--- src/rtl/mem_arb_pkg.sv ---
// Shared types and defaults for the instruction/data memory port arbiter.
// Widths here match the defaults used by processor_core.
package mem_arb_pkg;

    localparam logic SEL_INSTR = 1'b0;
    localparam logic SEL_DATA  = 1'b1;

    localparam int IADDR_W_DEF    = 10;
    localparam int DADDR_W_DEF    = 8;
    localparam int DATA_W_DEF     = 8;
    localparam int INSTR_W_DEF    = 16;
    localparam int MEM_LAT_DEF    = 1;
    localparam int STARVE_MAX_DEF = 4;

    // One in-flight access: valid marks a read awaiting data,
    // sel says which requester gets the response.
    typedef struct packed {
        logic valid;
        logic sel;
    } arb_tag_t;

endpackage

--- src/rtl/mem_port_arbiter_if.sv ---
// Bundle of the fetch, load/store and memory-port signals around the arbiter.
// master: core and memory side (drives requests and mem_rdata); slave: arbiter.
interface mem_port_arbiter_if #(
    parameter int IADDR_W = 10,
    parameter int DADDR_W = 8,
    parameter int DATA_W  = 8,
    parameter int INSTR_W = 16
);
    logic               if_req;
    logic [IADDR_W-1:0] if_addr;
    logic               if_gnt;
    logic               if_rvalid;
    logic [INSTR_W-1:0] if_rdata;

    logic               d_req;
    logic               d_we;
    logic [DADDR_W-1:0] d_addr;
    logic [DATA_W-1:0]  d_wdata;
    logic               d_gnt;
    logic               d_rvalid;
    logic [DATA_W-1:0]  d_rdata;

    logic               mem_en;
    logic               mem_sel;
    logic [IADDR_W-1:0] mem_addr;
    logic               mem_we;
    logic [DATA_W-1:0]  mem_wdata;
    logic [INSTR_W-1:0] mem_rdata;

    modport master (
        output if_req, if_addr,
        input  if_gnt, if_rvalid, if_rdata,
        output d_req, d_we, d_addr, d_wdata,
        input  d_gnt, d_rvalid, d_rdata,
        input  mem_en, mem_sel, mem_addr, mem_we, mem_wdata,
        output mem_rdata
    );

    modport slave (
        input  if_req, if_addr,
        output if_gnt, if_rvalid, if_rdata,
        input  d_req, d_we, d_addr, d_wdata,
        output d_gnt, d_rvalid, d_rdata,
        output mem_en, mem_sel, mem_addr, mem_we, mem_wdata,
        input  mem_rdata
    );

endinterface

--- src/rtl/arb_tag_pipe.sv ---
// Fixed-depth shift register of access tags tracking reads in flight.
// Ports: clk, rst (async, active-high), tag_i (pushed every cycle), tag_o (oldest).
module arb_tag_pipe
    import mem_arb_pkg::*;
#(
    parameter int DEPTH = 1
) (
    input  logic     clk,
    input  logic     rst,
    input  arb_tag_t tag_i,
    output arb_tag_t tag_o
);

    arb_tag_t stage_q [DEPTH];

    always_ff @(posedge clk or posedge rst) begin
        if (rst) begin
            for (int i = 0; i < DEPTH; i++) begin
                stage_q[i] <= '0;
            end
        end else begin
            stage_q[0] <= tag_i;
            for (int i = 1; i < DEPTH; i++) begin
                stage_q[i] <= stage_q[i-1];
            end
        end
    end

    assign tag_o = stage_q[DEPTH-1];

endmodule

--- src/rtl/mem_port_arbiter.sv ---
// Shares one memory port between instruction fetch and load/store, one grant per cycle.
// Ports: clk, reset (async, active-high), bus (slave view of mem_port_arbiter_if).
// Optional fetch starvation guard: define ARB_STARVE_GUARD_EN.
module mem_port_arbiter
    import mem_arb_pkg::*;
#(
    parameter int IADDR_W    = IADDR_W_DEF,
    parameter int DADDR_W    = DADDR_W_DEF,
    parameter int DATA_W     = DATA_W_DEF,
    parameter int INSTR_W    = INSTR_W_DEF,
    parameter int MEM_LAT    = MEM_LAT_DEF
`ifdef ARB_STARVE_GUARD_EN
    ,
    parameter int STARVE_MAX = STARVE_MAX_DEF
`endif
) (
    input logic              clk,
    input logic              reset,
    mem_port_arbiter_if.slave bus
);

    logic     if_gnt;
    logic     d_gnt;
    logic     force_if;
    arb_tag_t tag_push;
    arb_tag_t tag_pop;

`ifdef ARB_STARVE_GUARD_EN
    localparam int CNT_W = $clog2(STARVE_MAX + 1);

    logic [CNT_W-1:0] starve_q;
    logic [CNT_W-1:0] starve_d;

    // Saturated counter means fetch has waited long enough.
    assign force_if = (starve_q == CNT_W'(STARVE_MAX));

    always_comb begin
        starve_d = starve_q;
        if (if_gnt) begin
            starve_d = '0;
        end else if (bus.if_req && !force_if) begin
            starve_d = starve_q + 1'b1;
        end
    end

    always_ff @(posedge clk or posedge reset) begin
        if (reset) begin
            starve_q <= '0;
        end else begin
            starve_q <= starve_d;
        end
    end
`else
    assign force_if = 1'b0;
`endif

    // Data wins unless the guard forces a contended fetch.
    // Grants are held low during reset.
    always_comb begin
        d_gnt  = bus.d_req & ~(force_if & bus.if_req) & ~reset;
        if_gnt = bus.if_req & ~d_gnt & ~reset;
    end

    always_comb begin
        bus.mem_en    = 1'b0;
        bus.mem_sel   = SEL_INSTR;
        bus.mem_addr  = '0;
        bus.mem_we    = 1'b0;
        bus.mem_wdata = '0;
        if (d_gnt) begin
            bus.mem_en    = 1'b1;
            bus.mem_sel   = SEL_DATA;
            bus.mem_addr  = IADDR_W'(bus.d_addr);
            bus.mem_we    = bus.d_we;
            bus.mem_wdata = bus.d_wdata;
        end else if (if_gnt) begin
            bus.mem_en   = 1'b1;
            bus.mem_addr = bus.if_addr;
        end
    end

    // Stores push an empty slot so the pipe stays aligned
    // with the memory's read latency.
    always_comb begin
        tag_push.valid = if_gnt | (d_gnt & ~bus.d_we);
        tag_push.sel   = d_gnt ? SEL_DATA : SEL_INSTR;
    end

    arb_tag_pipe #(
        .DEPTH (MEM_LAT)
    ) u_tag_pipe (
        .clk   (clk),
        .rst   (reset),
        .tag_i (tag_push),
        .tag_o (tag_pop)
    );

    assign bus.if_gnt    = if_gnt;
    assign bus.d_gnt     = d_gnt;
    assign bus.if_rvalid = tag_pop.valid & (tag_pop.sel == SEL_INSTR);
    assign bus.d_rvalid  = tag_pop.valid & (tag_pop.sel == SEL_DATA);
    assign bus.if_rdata  = reset ? '0 : bus.mem_rdata;
    assign bus.d_rdata   = reset ? '0 : bus.mem_rdata[DATA_W-1:0];

endmodule

--- src/flat_wrapper.sv ---
// flat-port wrapper written by rule: the top's interface ports become plain ports
module mem_port_arbiter_flat import mem_arb_pkg::*;
#(
    parameter int IADDR_W    = IADDR_W_DEF,
    parameter int DADDR_W    = DADDR_W_DEF,
    parameter int DATA_W     = DATA_W_DEF,
    parameter int INSTR_W    = INSTR_W_DEF,
    parameter int MEM_LAT    = MEM_LAT_DEF

)
  (clk, reset, bus_if_req, bus_if_addr, bus_if_gnt, bus_if_rvalid, bus_if_rdata, bus_d_req, bus_d_we, bus_d_addr, bus_d_wdata, bus_d_gnt, bus_d_rvalid, bus_d_rdata, bus_mem_en, bus_mem_sel, bus_mem_addr, bus_mem_we, bus_mem_wdata, bus_mem_rdata);
  mem_port_arbiter_if #(.IADDR_W(IADDR_W), .DADDR_W(DADDR_W), .DATA_W(DATA_W), .INSTR_W(INSTR_W)) bus_i ();
  input logic clk;
  input logic reset;
  input wire logic [$bits(bus_i.if_req)-1:0] bus_if_req;
  input wire logic [$bits(bus_i.if_addr)-1:0] bus_if_addr;
  output wire logic [$bits(bus_i.if_gnt)-1:0] bus_if_gnt;
  output wire logic [$bits(bus_i.if_rvalid)-1:0] bus_if_rvalid;
  output wire logic [$bits(bus_i.if_rdata)-1:0] bus_if_rdata;
  input wire logic [$bits(bus_i.d_req)-1:0] bus_d_req;
  input wire logic [$bits(bus_i.d_we)-1:0] bus_d_we;
  input wire logic [$bits(bus_i.d_addr)-1:0] bus_d_addr;
  input wire logic [$bits(bus_i.d_wdata)-1:0] bus_d_wdata;
  output wire logic [$bits(bus_i.d_gnt)-1:0] bus_d_gnt;
  output wire logic [$bits(bus_i.d_rvalid)-1:0] bus_d_rvalid;
  output wire logic [$bits(bus_i.d_rdata)-1:0] bus_d_rdata;
  output wire logic [$bits(bus_i.mem_en)-1:0] bus_mem_en;
  output wire logic [$bits(bus_i.mem_sel)-1:0] bus_mem_sel;
  output wire logic [$bits(bus_i.mem_addr)-1:0] bus_mem_addr;
  output wire logic [$bits(bus_i.mem_we)-1:0] bus_mem_we;
  output wire logic [$bits(bus_i.mem_wdata)-1:0] bus_mem_wdata;
  input wire logic [$bits(bus_i.mem_rdata)-1:0] bus_mem_rdata;
  assign bus_i.if_req = bus_if_req;
  assign bus_i.if_addr = bus_if_addr;
  assign bus_if_gnt = bus_i.if_gnt;
  assign bus_if_rvalid = bus_i.if_rvalid;
  assign bus_if_rdata = bus_i.if_rdata;
  assign bus_i.d_req = bus_d_req;
  assign bus_i.d_we = bus_d_we;
  assign bus_i.d_addr = bus_d_addr;
  assign bus_i.d_wdata = bus_d_wdata;
  assign bus_d_gnt = bus_i.d_gnt;
  assign bus_d_rvalid = bus_i.d_rvalid;
  assign bus_d_rdata = bus_i.d_rdata;
  assign bus_mem_en = bus_i.mem_en;
  assign bus_mem_sel = bus_i.mem_sel;
  assign bus_mem_addr = bus_i.mem_addr;
  assign bus_mem_we = bus_i.mem_we;
  assign bus_mem_wdata = bus_i.mem_wdata;
  assign bus_i.mem_rdata = bus_mem_rdata;
  mem_port_arbiter #(.IADDR_W(IADDR_W), .DADDR_W(DADDR_W), .DATA_W(DATA_W), .INSTR_W(INSTR_W), .MEM_LAT(MEM_LAT)) u_core (.clk(clk), .reset(reset), .bus(bus_i));
endmodule
--- config.mk ---
export PLATFORM = asap7
export DESIGN_NAME = mem_port_arbiter_flat
export DESIGN_NICKNAME = d
export VERILOG_FILES = /design/src/rtl/mem_arb_pkg.sv /design/src/rtl/mem_port_arbiter_if.sv /design/src/rtl/arb_tag_pipe.sv /design/src/rtl/mem_port_arbiter.sv /design/src/flat_wrapper.sv
export SDC_FILE = /design/constraint.sdc
export NUM_CORES = 1
export LEC_CHECK = 0
export ABC_AREA = 1
export CAP_MARGIN = 20
export CORE_MARGIN = 3
export CORE_UTILIZATION = 45
export CORNER = BC
export CTS_CLUSTER_SIZE = 14
export DETAILED_ROUTE_END_ITERATION = 10
export DONT_BUFFER_PORTS = 1
export SLEW_MARGIN = 10
export SYNTH_ARGS = -nofsm -noshare
export SYNTH_HDL_FRONTEND = slang
export SYNTH_SLANG_ARGS = --single-unit
--- constraint.sdc ---
# times in ps, capacitances in fF
create_clock -name clk -period 80 [get_ports clk]
set_input_delay 4 -clock clk [delete_from_list [all_inputs] [get_ports clk]]
set_output_delay 4 -clock clk [all_outputs]
set_load 1 [all_outputs]
--- asap7_excerpts/config.mk ---
# From asap7/config.mk (excerpt)
# A value set with ?= is a default, which the design's own settings replace.
export DONT_USE_CELLS          = *x1p*_ASAP7* *xp*_ASAP7*
export DONT_USE_CELLS          += SDF* ICG*
export IO_PLACER_H             ?= M4
export IO_PLACER_V             ?= M5
export MIN_ROUTING_LAYER       ?= M2
export MIN_CLK_ROUTING_LAYER   ?= M4
export MAX_ROUTING_LAYER       ?= M7
--- asap7_excerpts/tech.lef ---
# From asap7/lef/asap7_tech_1x_201209.lef (excerpt)
LAYER M1
  TYPE ROUTING ;
  DIRECTION VERTICAL ;
  PITCH 0.036 ;
  WIDTH 0.018 ;
END M1
LAYER M2
  TYPE ROUTING ;
  DIRECTION HORIZONTAL ;
  WIDTH 0.018 ;
  PITCH 0.045 0.036 ;
END M2
LAYER M3
  TYPE ROUTING ;
  DIRECTION VERTICAL ;
  PITCH 0.036 ;
  WIDTH 0.018 ;
END M3
LAYER M4
  TYPE ROUTING ;
  DIRECTION HORIZONTAL ;
  PITCH 0.048 ;
  WIDTH 0.024 ;
END M4
LAYER M5
  TYPE ROUTING ;
  DIRECTION VERTICAL ;
  PITCH 0.048 ;
  WIDTH 0.024 ;
END M5
LAYER M6
  TYPE ROUTING ;
  DIRECTION HORIZONTAL ;
  PITCH 0.064 ;
  WIDTH 0.032 ;
END M6
LAYER M7
  TYPE ROUTING ;
  DIRECTION VERTICAL ;
  PITCH 0.064 ;
  WIDTH 0.032 ;
  TYPE ROUTING ;
  DIRECTION VERTICAL ;
END M7
# From asap7/lef/asap7sc7p5t_28_R_1x_220121a.lef (excerpt)
SITE asap7sc7p5t
  CLASS CORE ;
  SIZE 0.054 BY 0.270 ;
END asap7sc7p5t
--- asap7_excerpts/setRC.tcl ---
# From asap7/setRC.tcl (excerpt)
# kohm/um and fF/um, for estimates until the routed wires are extracted.
set_layer_rc -layer M2 -resistance 4.62311E-02 -capacitance 1.84542E-01
set_layer_rc -layer M3 -resistance 3.63251E-02 -capacitance 1.53955E-01
set_layer_rc -layer M4 -resistance 2.03083E-02 -capacitance 1.89434E-01
set_layer_rc -layer M5 -resistance 1.93005E-02 -capacitance 1.71593E-01
set_layer_rc -layer M6 -resistance 1.18619E-02 -capacitance 1.76146E-01
set_layer_rc -layer M7 -resistance 1.25311E-02 -capacitance 1.47030E-01
set_wire_rc -signal -resistance 3.23151E-02 -capacitance 1.73323E-01
set_wire_rc -clock -resistance 5.13971E-02 -capacitance 1.44549E-01
--- asap7_excerpts/cells.lib ---
/* Parts of the Liberty data used for synthesis and timing (excerpt, values as in the source). It
   holds, for a selection of cell families, the type with the most instances after synthesis of run
   1. Some cells of the worst setup path after layout of run 1 are included. Some of that path's
   arcs have their delay table, with only the index points near the path's slews and loads. Units
   and nominal conditions, the same in each file, are given once. Other cells, attributes and tables
   are omitted. */
/* asap7/lib/NLDM/asap7sc7p5t_INVBUF_RVT_FF_nldm_220122.lib.gz */
library (asap7sc7p5t_INVBUF_RVT_FF_nldm_211120) {
  delay_model : table_lookup;
  capacitive_load_unit (1,ff);
  leakage_power_unit : "1pW";
  time_unit : "1ps";
  voltage_unit : "1V";
  input_threshold_pct_fall : 50;
  input_threshold_pct_rise : 50;
  nom_temperature : 0;
  nom_voltage : 0.77;
  output_threshold_pct_fall : 50;
  output_threshold_pct_rise : 50;
  slew_lower_threshold_pct_fall : 10;
  slew_lower_threshold_pct_rise : 10;
  slew_upper_threshold_pct_fall : 90;
  slew_upper_threshold_pct_rise : 90;
  operating_conditions (PVT_0P77V_0C) {
    process : 1;
    temperature : 0;
    voltage : 0.77;
  }
  lu_table_template (delay_template_7x7_x1) {
    variable_1 : input_net_transition;
    variable_2 : total_output_net_capacitance;
  }
  cell (BUFx2_ASAP7_75t_R) {
    area : 0.0729;
    leakage_power () {
      value : 86.9786;
    }
    pin (Y) {
      direction : output;
      function : "A";
    }
    pin (A) {
      direction : input;
      capacitance : 0.577042;
      rise_capacitance : 0.577042;
      fall_capacitance : 0.576706;
    }
  }
  cell (INVx1_ASAP7_75t_R) {
    area : 0.04374;
    leakage_power () {
      value : 32.6162;
    }
    pin (Y) {
      direction : output;
      function : "!A";
      timing () {
        related_pin : "A";
        timing_sense : negative_unate;
        timing_type : combinational;
        cell_rise (delay_template_7x7_x1) {
          index_1 ("20, 40");
          index_2 ("0.72, 1.44");
          values ( \
            "8.68634, 11.5546", \
            "11.5826, 15.3862" \
          );
        }
      }
    }
    pin (A) {
      direction : input;
      capacitance : 0.683716;
      rise_capacitance : 0.683678;
      fall_capacitance : 0.683716;
    }
  }
}
/* asap7/lib/NLDM/asap7sc7p5t_OA_RVT_FF_nldm_211120.lib.gz */
library (asap7sc7p5t_OA_RVT_FF_nldm_211120) {
  cell (OAI21x1_ASAP7_75t_R) {
    area : 0.11664;
    leakage_power () {
      value : 91.5746;
    }
    pin (Y) {
      direction : output;
      function : "(!A1 * !A2) + (!B)";
    }
    pin (A1) {
      direction : input;
      capacitance : 1.23921;
      rise_capacitance : 1.23921;
      fall_capacitance : 1.22492;
    }
    pin (A2) {
      direction : input;
      capacitance : 1.07892;
      rise_capacitance : 1.07761;
      fall_capacitance : 1.07892;
    }
    pin (B) {
      direction : input;
      capacitance : 1.37889;
      rise_capacitance : 1.37827;
      fall_capacitance : 1.37889;
    }
  }
}
/* asap7/lib/NLDM/asap7sc7p5t_SIMPLE_RVT_FF_nldm_211120.lib.gz */
library (asap7sc7p5t_SIMPLE_RVT_FF_nldm_250407) {
  lu_table_template (delay_template_7x7) {
    variable_1 : input_net_transition;
    variable_2 : total_output_net_capacitance;
  }
  cell (AND2x2_ASAP7_75t_R) {
    area : 0.08748;
    cell_leakage_power : 91.3895;
    leakage_power () {
      value : 91.3895;
    }
    pin (Y) {
      direction : output;
      function : "(A * B)";
    }
    pin (A) {
      direction : input;
      capacitance : 0.565527;
      rise_capacitance : 0.565527;
      fall_capacitance : 0.554236;
    }
    pin (B) {
      direction : input;
      capacitance : 0.577011;
      rise_capacitance : 0.576139;
      fall_capacitance : 0.577011;
    }
  }
  cell (NOR2x1_ASAP7_75t_R) {
    area : 0.08748;
    pin (Y) {
      direction : output;
      function : "(!A * !B)";
      timing () {
        related_pin : "B";
        timing_sense : negative_unate;
        timing_type : combinational;
        cell_fall (delay_template_7x7) {
          index_1 ("5, 10, 20");
          index_2 ("0.72, 1.44");
          values ( \
            "5.76459, 7.58798", \
            "7.09374, 9.07232", \
            "8.81029, 11.4265" \
          );
        }
      }
    }
    pin (A) {
      direction : input;
      capacitance : 1.08944;
      rise_capacitance : 1.05275;
      fall_capacitance : 1.08944;
    }
    pin (B) {
      direction : input;
      capacitance : 1.10419;
      rise_capacitance : 1.10419;
      fall_capacitance : 1.10223;
    }
  }
}
/* asap7/lib/NLDM/asap7sc7p5t_SEQ_RVT_FF_nldm_220123.lib */
library (asap7sc7p5t_SEQ_RVT_FF_nldm_220123) {
  lu_table_template (delay_template_7x7) {
    variable_1 : input_net_transition;
    variable_2 : total_output_net_capacitance;
  }
  cell (DFFASRHQNx1_ASAP7_75t_R) {
    area : 0.37908;
    pin (QN) {
      direction : output;
      function : "IQN";
      timing () {
        related_pin : "CLK";
        timing_sense : non_unate;
        timing_type : rising_edge;
        cell_fall (delay_template_7x7) {
          index_1 ("5, 10");
          index_2 ("1.44, 2.88");
          values ( \
            "40.4407, 46.7566", \
            "41.9779, 48.2945" \
          );
        }
      }
    }
    pin (CLK) {
      direction : input;
      capacitance : 0.503152;
      rise_capacitance : 0.503152;
      fall_capacitance : 0.502958;
    }
    pin (D) {
      direction : input;
      capacitance : 0.623429;
      rise_capacitance : 0.623429;
      fall_capacitance : 0.620511;
    }
    pin (RESETN) {
      direction : input;
      capacitance : 0.802909;
      rise_capacitance : 0.802909;
      fall_capacitance : 0.800303;
    }
    pin (SETN) {
      direction : input;
      capacitance : 1.16446;
      rise_capacitance : 1.16211;
      fall_capacitance : 1.16446;
    }
    ff (IQN,IQNN) {
      clear : "!SETN";
      clocked_on : "CLK";
      next_state : "!D";
      preset : "!RESETN";
    }
  }
}
# Use of the excerpt's cells after synthesis of run 1
[synth_cells_by_type]
columns = ["cell_type", "count", "total_area_um2"]
rows = [
  ["AND2x2", 16, 1.400],
  ["BUFx2", 10, 0.729],
  ["INVx1", 10, 0.437],
  ["OAI21x1", 9, 1.050],
  ["DFFASRHQNx1", 2, 0.758],
  ["NOR2x1", 2, 0.175],
  ["other types (10)", 31, 3.689],
  ["total", 80, 8.238],
]

# Cell delays on the worst setup path of the routed design of run 1
# With extracted wires. A load is pins plus wire; the timer also models wire resistance, so a delay can differ from the table's value at that load.
[layout_launch]
path_type = "reg-to-output"
launch_clock_arrival_ps = 24.1
[layout_path_arcs]
columns = ["cell_type", "arc", "edges", "input_wire_delay_ps", "input_slew_ps", "load_fF", "arc_delay_ps"]
rows = [
  ["DFFASRHQNx1", "CLK to QN", "rise to fall", 0.0, 5.5, 1.90, 42.5],
  ["INVx1", "A to Y", "fall to rise", 0.1, 22.1, 1.16, 10.8],
  ["NOR2x1", "B to Y", "rise to fall", 0.1, 12.9, 1.33, 9.3],
]
[layout_path_end]
arrival_ps = 87.1
required_time_ps = 76.0
slack_ps = -11.1

==> results of run 1 <==
## Yosys cell counts
cell	n
DFFASRHQNx1	2
TIEHIx1	1
OAI21x1	9
BUFx2	10
INVx1	10
INVx4	1
NAND2x1	2
AND2x2	16
NOR2x2	1
AND3x1	11
NAND3x1	8
BUFx12f	2
BUFx3	3
INVx2	1
NAND2x2	1
NOR2x1	2
## logic make-up (layout without fill, tap and decap cells)
group	Yosys count	after routing	synth area share (%)
compound gates	9	9	12.7
other cells	1	2	0.531
simple gates	41	41	52.0
flops	2	2	9.20
buf+inv	27	24	25.5
## stage by stage
step / hold WS, ps / util (%) / std cells / total power [mW]
after floorplan: -0.697 / - / 81 / 0.136
after global placement: -0.0713 / 49.6 / 97 / 0.123
after detailed placement: -0.114 / 49.6 / 97 / 0.123
after CTS: 6.57 / 53.8 / 106 / 0.202
after global routing: 6.26 / 53.8 / 106 / 0.210
final: 4.95 / 53.8 / 106 / 0.198
## power by group
group / switching [mW] / internal (mW) / total (mW)
combinational: 0.0542 / 0.0424 / 0.0966
clock: 0.0217 / 0.0489 / 0.0706
sequential: 0.00183 / 0.0291 / 0.0309
total: 0.0777 / 0.120 / 0.198
## layout by cell type, fill, tap and decap left out, drive strengths merged
master,n
AND2,16
AND3,11
BUF,12
DFFASRHQN,2
INV,12
NAND2,3
NAND3,8
NOR2,3
OAI21,9
TIEHI,2
## area by class of cell
cell class                      instances  area [um2]  area share, %
Multi-Input combinational cell         50        5.34           62.4
Timing Repair Buffer                    9       0.758           8.86
Clock buffer                            3       0.219           2.56
Sequential cell                         2       0.758           8.86
Inverter                               12       0.583           6.81
Tie cell                                2      0.0875           1.02
Tap cell                               28       0.816           9.54
## timing repair
item                                    4_1_cts  5_1_grt
endpoints found under the setup margin        2        2
hold endpoints to repair                      4        0
hold buffers                                  6        0
## worst max-delay path by stage
| stage | from | end | slack, ps | depth (start not counted) |
|---|---|---|---|---|
| 6_report | u_core.u_tag_pipe.tag_o[0] | bus_if_rvalid | -11 | 2 |
| 5_1_grt | u_core.u_tag_pipe.tag_o[0] | bus_if_rvalid | -15 | 2 |
| 4_1_cts | u_core.u_tag_pipe.tag_o[0] | bus_if_rvalid | -12 | 2 |
| 3_5_place_dp | u_core.u_tag_pipe.tag_o[0] | bus_if_rvalid | 14 | 2 |
| 3_3_place_gp | u_core.u_tag_pipe.tag_o[0] | bus_if_rvalid | 15 | 2 |
| 2_1_floorplan | bus_d_req | u_core.u_tag_pipe.tag_o[1] | 6 | 5 |
## critical path, cell delays in order, from the launching register on
cell and delay [ps]:
DFFASRHQNx1 43, INVx1 11, NOR2x1 9
## per-layer routing
layer | routed length (um) | share of wire [%]
M2 | 66 | 17
M5 | 94 | 24
M7 | 0 | 0
M6 | 0 | 0
M4 | 111 | 29
M3 | 114 | 29
==> metrics.md, run 1 <==
| Metric | Value |
|---|---|
| Fill cell count | `93` |
| Setup violations, final | `2` |
| Yosys top cell area share | `17.0%` |
| Seq/Total Area, Yosys | `9.20%` |
| Failing checks | `setup timing` |
| N_diodes | `0` |
| Vias in the first global route | `732` |
| Initial core utilization | `roughly half` |
| Layout area overhead | `3.89%` |
| Final Hold Viols | `0` |
| CP endpoint kind | `output port` |
| Distinct cells, synth | `16` |
| CTS sink cnt | `2` |
| Starting DRT DRC Count | `6` |
| Routability Congestion | `0.475` |
| Max-Cap Viols | `0` |
| Placed cell area | `7.90 um2` |
| Antenna-violating nets left | `0` |
| Grt M2 use | `3.81%` |
| Global-route wire length before repair | `513 um` |
| M3 GRT Util | `5.50%` |
| Synth area leaders | `AND2x2 17%, NAND3x1 16%, OAI21x1 13%, AND3x1 12%, DFFASRHQNx1 9.2%` |
| DRC viols | `0` |
| GRT Overall Usage | `about 4.2%` |
| Total number of vias | `~670` |
| Max Freq | `11000 MHz` |
| YS warnings | `1` |
| PD cells | `between 20000 and 25000 mW/mm2` |
| Core box area | `15.9 um2` |
| CP required | `76 ps` |
| Hold Crit Endpoint | `u_core.u_tag_pipe.tag_o[0]` |
| Relative slew margins | `85.1%` |
| Drt total wl | `387 um` |
| Most Crowded Layer GR | `M4` |
| Pre-CTS setup slack | `~14 ps` |
| CTS max path bufs | `2` |
| Startpoint Class | `flop` |
| GR Layer Usage M4 | `6.65%` |
| Synthesized flop and latch total | `2` |
| Clock Pin Slew Worst Setup and Hold Paths | `between 5 and 6 ps` |
| Post-CTS setup buffers | `0` |
| Least-Margin Pin Slew | `between 40 and 50 ps` |
| HP Start | `bus_d_req` |
| Post-DR vias/cell | `6.29` |
| # resized after CTS | `0` |
| Largest area contributor in the synthesized netlist | `AND2x2` |
| Critical path class | `flop to output port` |
| Cells after Synth | `80` |
| IO buf count | `0` |
| Post-Syn Area per Cell | `0.103 um2` |
| Max Slew Vio Count | `0` |
| Die area | `between 100 and 150 um2` |
| Design area | `approximately 8.6 um2` |
| Minimum clock period | `91.1 ps` |
| Worst Setup Slack, final | `-11.1 ps` |
| TNS Setup | `-16.9 ps` |
| Worst EP arrival | `87 ps` |
| Nets | `around 130` |
| Max reg flops | `2` |
| Peak supply drop | `between 7 and 8 mV` |
| Status | `complete, but fails checks` |
| Leak | `5.05 nW` |
| Die Y | `roughly 10 um` |
| Drt pass-1 iters | `2` |
| Worst Hold Path Cells | `3` |
| Wire per inst | `approximately 3.7 um` |
| Final period utilization | `114%` |
| IO Pins | `between 90 and 100` |
| CTS root buf | `BUFx2` |
| Chip width | `10.3 um` |
| Row count | `14` |
| TritonCTS Buffers | `3` |
| GRT overflow | `0` |
| RSZ-0062 raised after global routing | `true` |
| Post-DP HPWL | `358 um` |
| H-tree lvl count | `1` |
| CTS tree | `built` |
| Share of post-route cells with drive strength above 1 | `41.0%` |
| Largest net degree at the start of global routing | `20` |
| Hold Crit Class | `primary input to flop` |
| Cell area after synthesis | `8.24 um2` |
| Max FO, Critical Path | `2` |
Note: power is estimated with default switching activity, not from simulation.
==> run 2: changes to the inputs <==
clock period = 110 ps   (was 80 ps; I/O delays follow)
==> run 2 against run 1 <==
Compared with the run above:
- the run now ends clean
- cell count is 3.8% lower
- die area unchanged
- clock power is 30% lower
- sequential power shrank 27%
- power down 31%
- clock-buffer cell count unchanged
==> metrics.md, run 2 (synthesis gave the netlist of run 1 again) <==
| Metric | Value |
|---|---|
| Max-Cap Viols | `0 (unchanged)` |
| TritonCTS Buffers | `3 (unchanged)` |
| GR Layer Usage M4 | `6.61% (-0.037 points)` |
| Largest net degree at the start of global routing | `21 (+5.0%)` |
| Wire per inst | `3.71 um (+1.5%)` |
| Grt M2 use | `3.55% (-0.25 points)` |
| Int Pwr | `0.0838 mW (-30%)` |
| Drt total wl | `378 um (-2.3%)` |
| Global-route wire length before repair | `486 um (-5.3%)` |
| Starting DRT DRC Count | `10 (+4)` |
| H-tree lvl count | `1 (unchanged)` |
| Antenna-violating nets left | `0 (unchanged)` |
| Routability Congestion | `0.476 (+0.34%)` |
| Number of cells on the critical path | `4 (+2)` |
| Initial core utilization | `51.7% (unchanged)` |
| Final period utilization | `roughly 84%` |
| Switching part of the total | `39.0% (-0.23 points)` |
| Clock Pin Slew Worst Setup and Hold Paths | `5 ps (about the same)` |
| Worst EP arrival | `87 ps (about the same)` |
| CTS tree | `built` |
| Hold Crit Class | `primary input to flop` |
| Die Y | `10.3 um (unchanged)` |
| Commonest non-fill, non-tap cell in the layout | `AND2x2` |
| Switching Power | `0.0536 mW (-31%)` |
| GRT Overall Usage | `4.03% (-0.19 points)` |
| Worst Hold Path Cells | `2 (-1)` |
| Minimum clock period | `between 90 and 100 ps` |
| RSZ-0062 raised after global routing | `false` |
| PD cells | `16800 mW/mm2 (-27%)` |
| Vias in the first global route | `662 (-9.6%)` |
| Slowest-stage cell, CP | `BUFx3` |
| Post-DP HPWL | `354 um (-1.1%)` |
| Final Hold Viols | `0 (unchanged)` |
| Total number of vias | `639 (-4.2%)` |
| GRT overflow | `0 (unchanged)` |
| Die area | `106 um2 (unchanged)` |
| Cell family with most CP delay | `buffers and inverters` |
| Share of post-route cells with drive strength above 1 | `37.8% (-3.2 points)` |
| Clock power share | `36.2% (+0.6 points)` |
| Peak supply drop | `2.78 mV (-62%)` |
| Max Freq | `around 11000 MHz` |
| CTS sink cnt | `2 (unchanged)` |
| Least-Margin Pin Slew | `47.9 ps (+0.350 ps)` |
| Row count | `14 (unchanged)` |
| CTS max path bufs | `2 (unchanged)` |
| Layout area overhead | `-0.712%` |
| CP bufs+invs | `3 (+2)` |
| Nets | `123 (-3.1%)` |
| Critical path class | `primary input to output port` |
| DRC viols | `0 (unchanged)` |
| Chip width | `10.3 um (unchanged)` |
| Sequential share of power | `16.4% (+0.8 points)` |
| Core box area | `15.9 um2 (unchanged)` |
| Max FO, Critical Path | `20 (+18)` |
| Fill cell count | `103 (+11%)` |
| TNS Setup | `0 ps (+16.9 ps)` |
| Leak | `4.77 nW (-5.7%)` |
| Max Slew Vio Count | `0 (unchanged)` |
| Post-DR vias/cell | `6.26 (-0.44%)` |
| Startpoint Class | `primary input` |
| CTS root buf | `BUFx2` |
| CP required | `105 ps (+28 ps)` |
| Design area | `8.18 um2 (-4.4%)` |
| # resized after CTS | `0 (unchanged)` |
| Drt pass-1 iters | `2 (unchanged)` |
| Status | `finished clean` |
| CP endpoint kind | `output port` |
| Relative slew margins | `85.0% (-0.11 points)` |
| IO buf count | `0 (unchanged)` |
| Crit path largest cell delay | `28 ps (-15 ps)` |
| N_diodes | `0 (unchanged)` |
| M3 GRT Util | `4.89% (-0.61 points)` |
| Most frequent cells in the layout | `16 x AND2x2, 11 x AND3x1, 10 x INVx1` |
| Setup violations, final | `0 (-2)` |
| IO Pins | `96 (unchanged)` |
| Combinational power share | `47.5% (-1.2 points)` |
| Most Crowded Layer GR | `M4` |
| Placed cell area | `7.67 um2 (-3.0%)` |
| Crit-path cells | `BUFx2 -> INVx4 -> BUFx3 -> AND2x2` |
| Layout Utilization | `51.4% (-2.4 points)` |
| Max reg flops | `2 (unchanged)` |
## run 2: cell types whose count changed in the layout (fill, tap and decap cells not counted)
cell / before / now
BUFx6f: 1 / 0
BUFx3: 2 / 1
BUFx2: 9 / 7
## run 2: repair_timing
item,CTS,global route
hold buffers,4,0
setup buffers,0,0
hold endpoints to repair,3,0
## run 2: area by class of cell
class | count | area (um2) | area share (%)
sequential | 2 | 0.758 | 9.27
tie | 2 | 0.0875 | 1.07
clock buffer | 3 | 0.219 | 2.67
timing repair buffer | 5 | 0.379 | 4.63
inverter | 12 | 0.583 | 7.13
multi-input combinational | 50 | 5.34 | 65.2
tap | 28 | 0.816 | 9.98
## run 2: worst paths after layout
check / slack (ps) / from / to
setup / recovery: 17 / reset / bus_d_rdata[2]
hold / removal: 0.2 / bus_d_req / u_core.u_tag_pipe.tag_o[0]
max in group asynchronous: 80 / reset / u_core.u_tag_pipe.tag_o[0]
min in group asynchronous: 12 / reset / u_core.u_tag_pipe.tag_o[1]
## run 2: routing by layer
layer / vias to the layer above / wire, um
M7: - / 0
M6: 0 / 0
M5: 0 / 95
M4: 58 / 109
M3: 97 / 107
M2: 258 / 65
M1: 226 / -
## run 2: per-stage QoR
step | std cells | power (mW) | hold slack [ps] | setup WS (ps)
2_1_floorplan | 81 | 0.0991 | 0.803 | 34.1
3_3_place_gp | 95 | 0.0861 | 1.46 | 33.7
3_5_place_dp | 95 | 0.0865 | 1.45 | 33.0
4_1_cts | 102 | 0.141 | 2.08 | 16.1
5_1_grt | 102 | 0.145 | 2.55 | 13.7
6_report | 102 | 0.137 | 0.246 | 17.5
## run 2: power groups by stage
stage	Combinational [mW]	Sequential (mW)	Clock, mW
global placement	0.0634	0.0227	0
CTS	0.0679	0.0225	0.0508
global route	0.0701	0.0225	0.0524
finish	0.0652	0.0225	0.0497
detailed placement	0.0638	0.0227	0
floorplan	0.0765	0.0226	0
==> run 3: changes to the inputs <==
ABC_AREA = 0   (was 1)
CORE_AREA = 3 3 7.1 7.3   (was unset)
CORE_MARGIN = unset   (was 3)
CORE_UTILIZATION = unset   (was 45)
DIE_AREA = 0 0 10.1 10.3   (was unset)
clock period = 90 ps   (was 110 ps; I/O delays follow)
==> run 3 against run 2 <==
Compared with the run above:
- the run now ends with setup timing unresolved
- wire length down 0.53%
- via count shrank 3.1%
- utilization shrank 9.9 points
- clock-buffer cell count is the same
- first-iteration DRC count is 80% higher
- sequential power grew 23%
- critical path depth is 2 lower
- setup slack worse by 22 ps
==> metrics.md, run 3 <==
| Metric | Value |
|---|---|
| TritonCTS Buffers | `3 (unchanged)` |
| Seq/Total Area, Yosys | `12.4% (+3.2 points)` |
| Placed Cells | `80 (-16%)` |
| IO Pins | `96 (unchanged)` |
| Routability Congestion | `0.498 (+4.6%)` |
| CTS root buf | `BUFx2` |
| Design area | `6.81 um2 (-17%)` |
| GRT overflow | `0 (unchanged)` |
| Largest family of logic cells by synthesized area | `simple AND/OR/NAND/NOR gates` |
| Worst EP arrival | `90 ps (+3 ps)` |
| Synth area leaders | `AND2x2 27%, AND3x1 16%, AO32x1 15%, BUFx2 13%, DFFASRHQNx1 12%` |
| Ys async rst share | `100% (unchanged)` |
| Clock Pin Slew Worst Setup and Hold Paths | `6 ps (about the same)` |
| Most frequent cells in the layout | `19 x AND2x2, 11 x AND3x1, 11 x BUFx2` |
| Compound-gate portion of the synthesized area | `17.0% (+4.2 points)` |
| Vias in the first global route | `703 (+6.2%)` |
| Hold Crit Class | `primary input to asynchronous set/reset pin` |
| Adder-cell share of the synthesized area | `0% (unchanged)` |
| RSZ-0062 raised after global routing | `true` |
| Worst Setup Slack, final | `-4.77 ps (-22.3 ps)` |
| H-tree lvl count | `1 (unchanged)` |
| Post-DP HPWL | `344 um (-2.8%)` |
| Least-Margin Pin Slew | `46.2 ps (-1.71 ps)` |
| GRT Overall Usage | `4.04% (+0.0041 points)` |
| CP required | `86 ps (-19 ps)` |
| Status | `complete, but fails checks` |
| Share of post-route cells with drive strength above 1 | `55.7% (+18 points)` |
| DRC viols | `0 (unchanged)` |
| Peak supply drop | `4.26 mV (+53%)` |
| Cells after Synth | `62 (-23%)` |
| Synthesized flop and latch total | `2 (unchanged)` |
| Total number of vias | `619 (-3.1%)` |
| Distinct cells, synth | `14 (-2)` |
| Critical path class | `flop to output port` |
| Chip width | `10.1 um (-1.7%)` |
| Xor and xnor fraction of the mapped netlist area | `0% (unchanged)` |
| Starting DRT DRC Count | `18 (+8)` |
| Nets | `110 (-11%)` |
| Synth top cells by count | `19 x AND2x2, 11 x AND3x1, 11 x BUFx2, 8 x AO32x1` |
| Final Hold Viols | `0 (unchanged)` |
| Failing checks | `setup timing` |
| Most common cell in the netlist | `AND2x2` |
| N_diodes | `0 (unchanged)` |
| Fill cell count | `111 (+7.8%)` |
| Antenna-violating nets left | `0 (unchanged)` |
| Top_reg_cell synth | `DFFASRHQNx1` |
| IO buf count | `0 (unchanged)` |
| Minimum clock period | `94.8 ps` |
| CTS tree | `built` |
| Max FO, Critical Path | `2 (-90%)` |
| Max Slew Vio Count | `0 (unchanged)` |
| Post-DR vias/cell | `6.80 (+8.6%)` |
| Layout area overhead | `11.7%` |
| TNS Setup | `-4.77 ps (-4.77 ps)` |
| Drt total wl | `376 um (-0.53%)` |
| Die Y | `10.3 um (+0.21%)` |
| Largest area contributor in the synthesized netlist | `AND2x2` |
| Largest net degree at the start of global routing | `17 (-19%)` |
| Setup violations, final | `1 (+1)` |
| Commonest non-fill, non-tap cell in the layout | `AND2x2` |
| Relative slew margins | `85.6% (+0.53 points)` |
| Max Freq | `10600 MHz` |
| Non-Filler Instances | `91 (-11%)` |
| Max-Cap Viols | `0 (unchanged)` |
| CTS max path bufs | `2 (unchanged)` |
| CTS sink cnt | `2 (unchanged)` |
| Initial core utilization | `37.2% (-15 points)` |
| Drt pass-1 iters | `2 (unchanged)` |
| # resized after CTS | `0 (unchanged)` |
| Simple-gate portion of the synthesized area | `49.8% (-2.3 points)` |
| Core box area | `16.4 um2 (+3.0%)` |
| CP endpoint kind | `output port` |
| PD cells | `23700 mW/mm2 (+41%)` |
| Max reg flops | `2 (unchanged)` |
| YS warnings | `1 (unchanged)` |
| Post-Syn Area per Cell | `0.0983 um2 (-4.5%)` |
| Critical path startpoint | `u_core.u_tag_pipe.tag_o[1]` |
| Cell area after synthesis | `6.09 um2 (-26%)` |
| Hold Slack | `6.58 ps (+6.34 ps)` |
| Yosys top cell area share | `27.3% (+10 points)` |
| Wire per inst | `4.13 um (+11%)` |
| Global-route wire length before repair | `475 um (-2.3%)` |
| Placed cell area | `6.01 um2 (-22%)` |
| Row count | `15 (+1)` |
| Leak | `4.15 nW (-13%)` |
| Die area | `104 um2 (-1.5%)` |
| Final period utilization | `105%` |
| Startpoint Class | `flop` |
run 3: cell types whose count changed in the layout (fill, tap and decap cells not counted), moves of 3 or more:
cell | before | now
AO32x1 | 0 | 8
BUFx2 | 7 | 11
NAND3x1 | 8 | 0
OAI21x1 | 9 | 0
AND2x2 | 16 | 19
INVx1 | 10 | 1
run 3: through the flow:
| step | power (mW) | utilization (%) | setup WS, ps |
|---|---|---|---|
| after floorplan | 0.101 | - | 22.2 |
| after global placement | 0.0940 | 36.6 | 20.9 |
| after detailed placement | 0.0945 | 36.6 | 19.8 |
| after CTS | 0.164 | 41.5 | -5.94 |
| after global routing | 0.170 | 41.5 | -7.91 |
| final | 0.162 | 41.5 | -4.77 |
run 3: layout make-up:
class | instances | area, um2 | area share [%]
tie | 2 | 0.0875 | 1.28
tap | 30 | 0.875 | 12.8
sequential | 2 | 0.758 | 11.1
clock buffer | 3 | 0.219 | 3.21
inverter | 2 | 0.131 | 1.93
timing repair buffer | 9 | 0.671 | 9.85
multi-input combinational | 43 | 4.07 | 59.7
run 3: cells by family after synthesis:
group / after synthesis
other: 1
buffers and inverters: 16
flip-flops: 2
AO/OA/AOI/OAI: 9
AND/OR/NAND/NOR: 34
run 3: timing repair:
| item | in CTS | in global routing |
|---|---|---|
| hold buffers | 8 | 0 |
| setup endpoints to repair | 1 | 1 |
| hold endpoints to repair | 4 | 0 |
| setup buffers | 0 | 0 |
run 3: critical path, cell delays in order (launching register included):
cell         delay (ps)
DFFASRHQNx1          43
INVx1                 8
AND2x2               15
run 3: power breakdown:
part | leakage, nW | switching (mW) | internal (mW) | total, mW
sequential | 0.222 | 0.00143 | 0.0262 | 0.0276
combinational | 3.80 | 0.0362 | 0.0363 | 0.0725
clock | 0.130 | 0.0180 | 0.0435 | 0.0615
run 3: worst max path at each step:
stage	endpoint	slack, ps	depth (start not counted)
after global placement	bus_if_rvalid	21	2
final	bus_if_rvalid	-5	2
after detailed placement	bus_if_rvalid	20	2
after global routing	bus_if_rvalid	-8	2
after floorplan	bus_if_rvalid	22	2
after CTS	bus_if_rvalid	-6	2
run 3: per-layer routing:
metal | vias to the layer above | track usage (%) | routed length, um
M4 | 59 | 5.85 | 102
M1 | 201 | - | -
M3 | 106 | 4.77 | 104
M2 | 253 | 4.05 | 68
M5 | 0 | 6.65 | 100
M6 | 0 | 0 | 0
M7 | - | 0 | 0
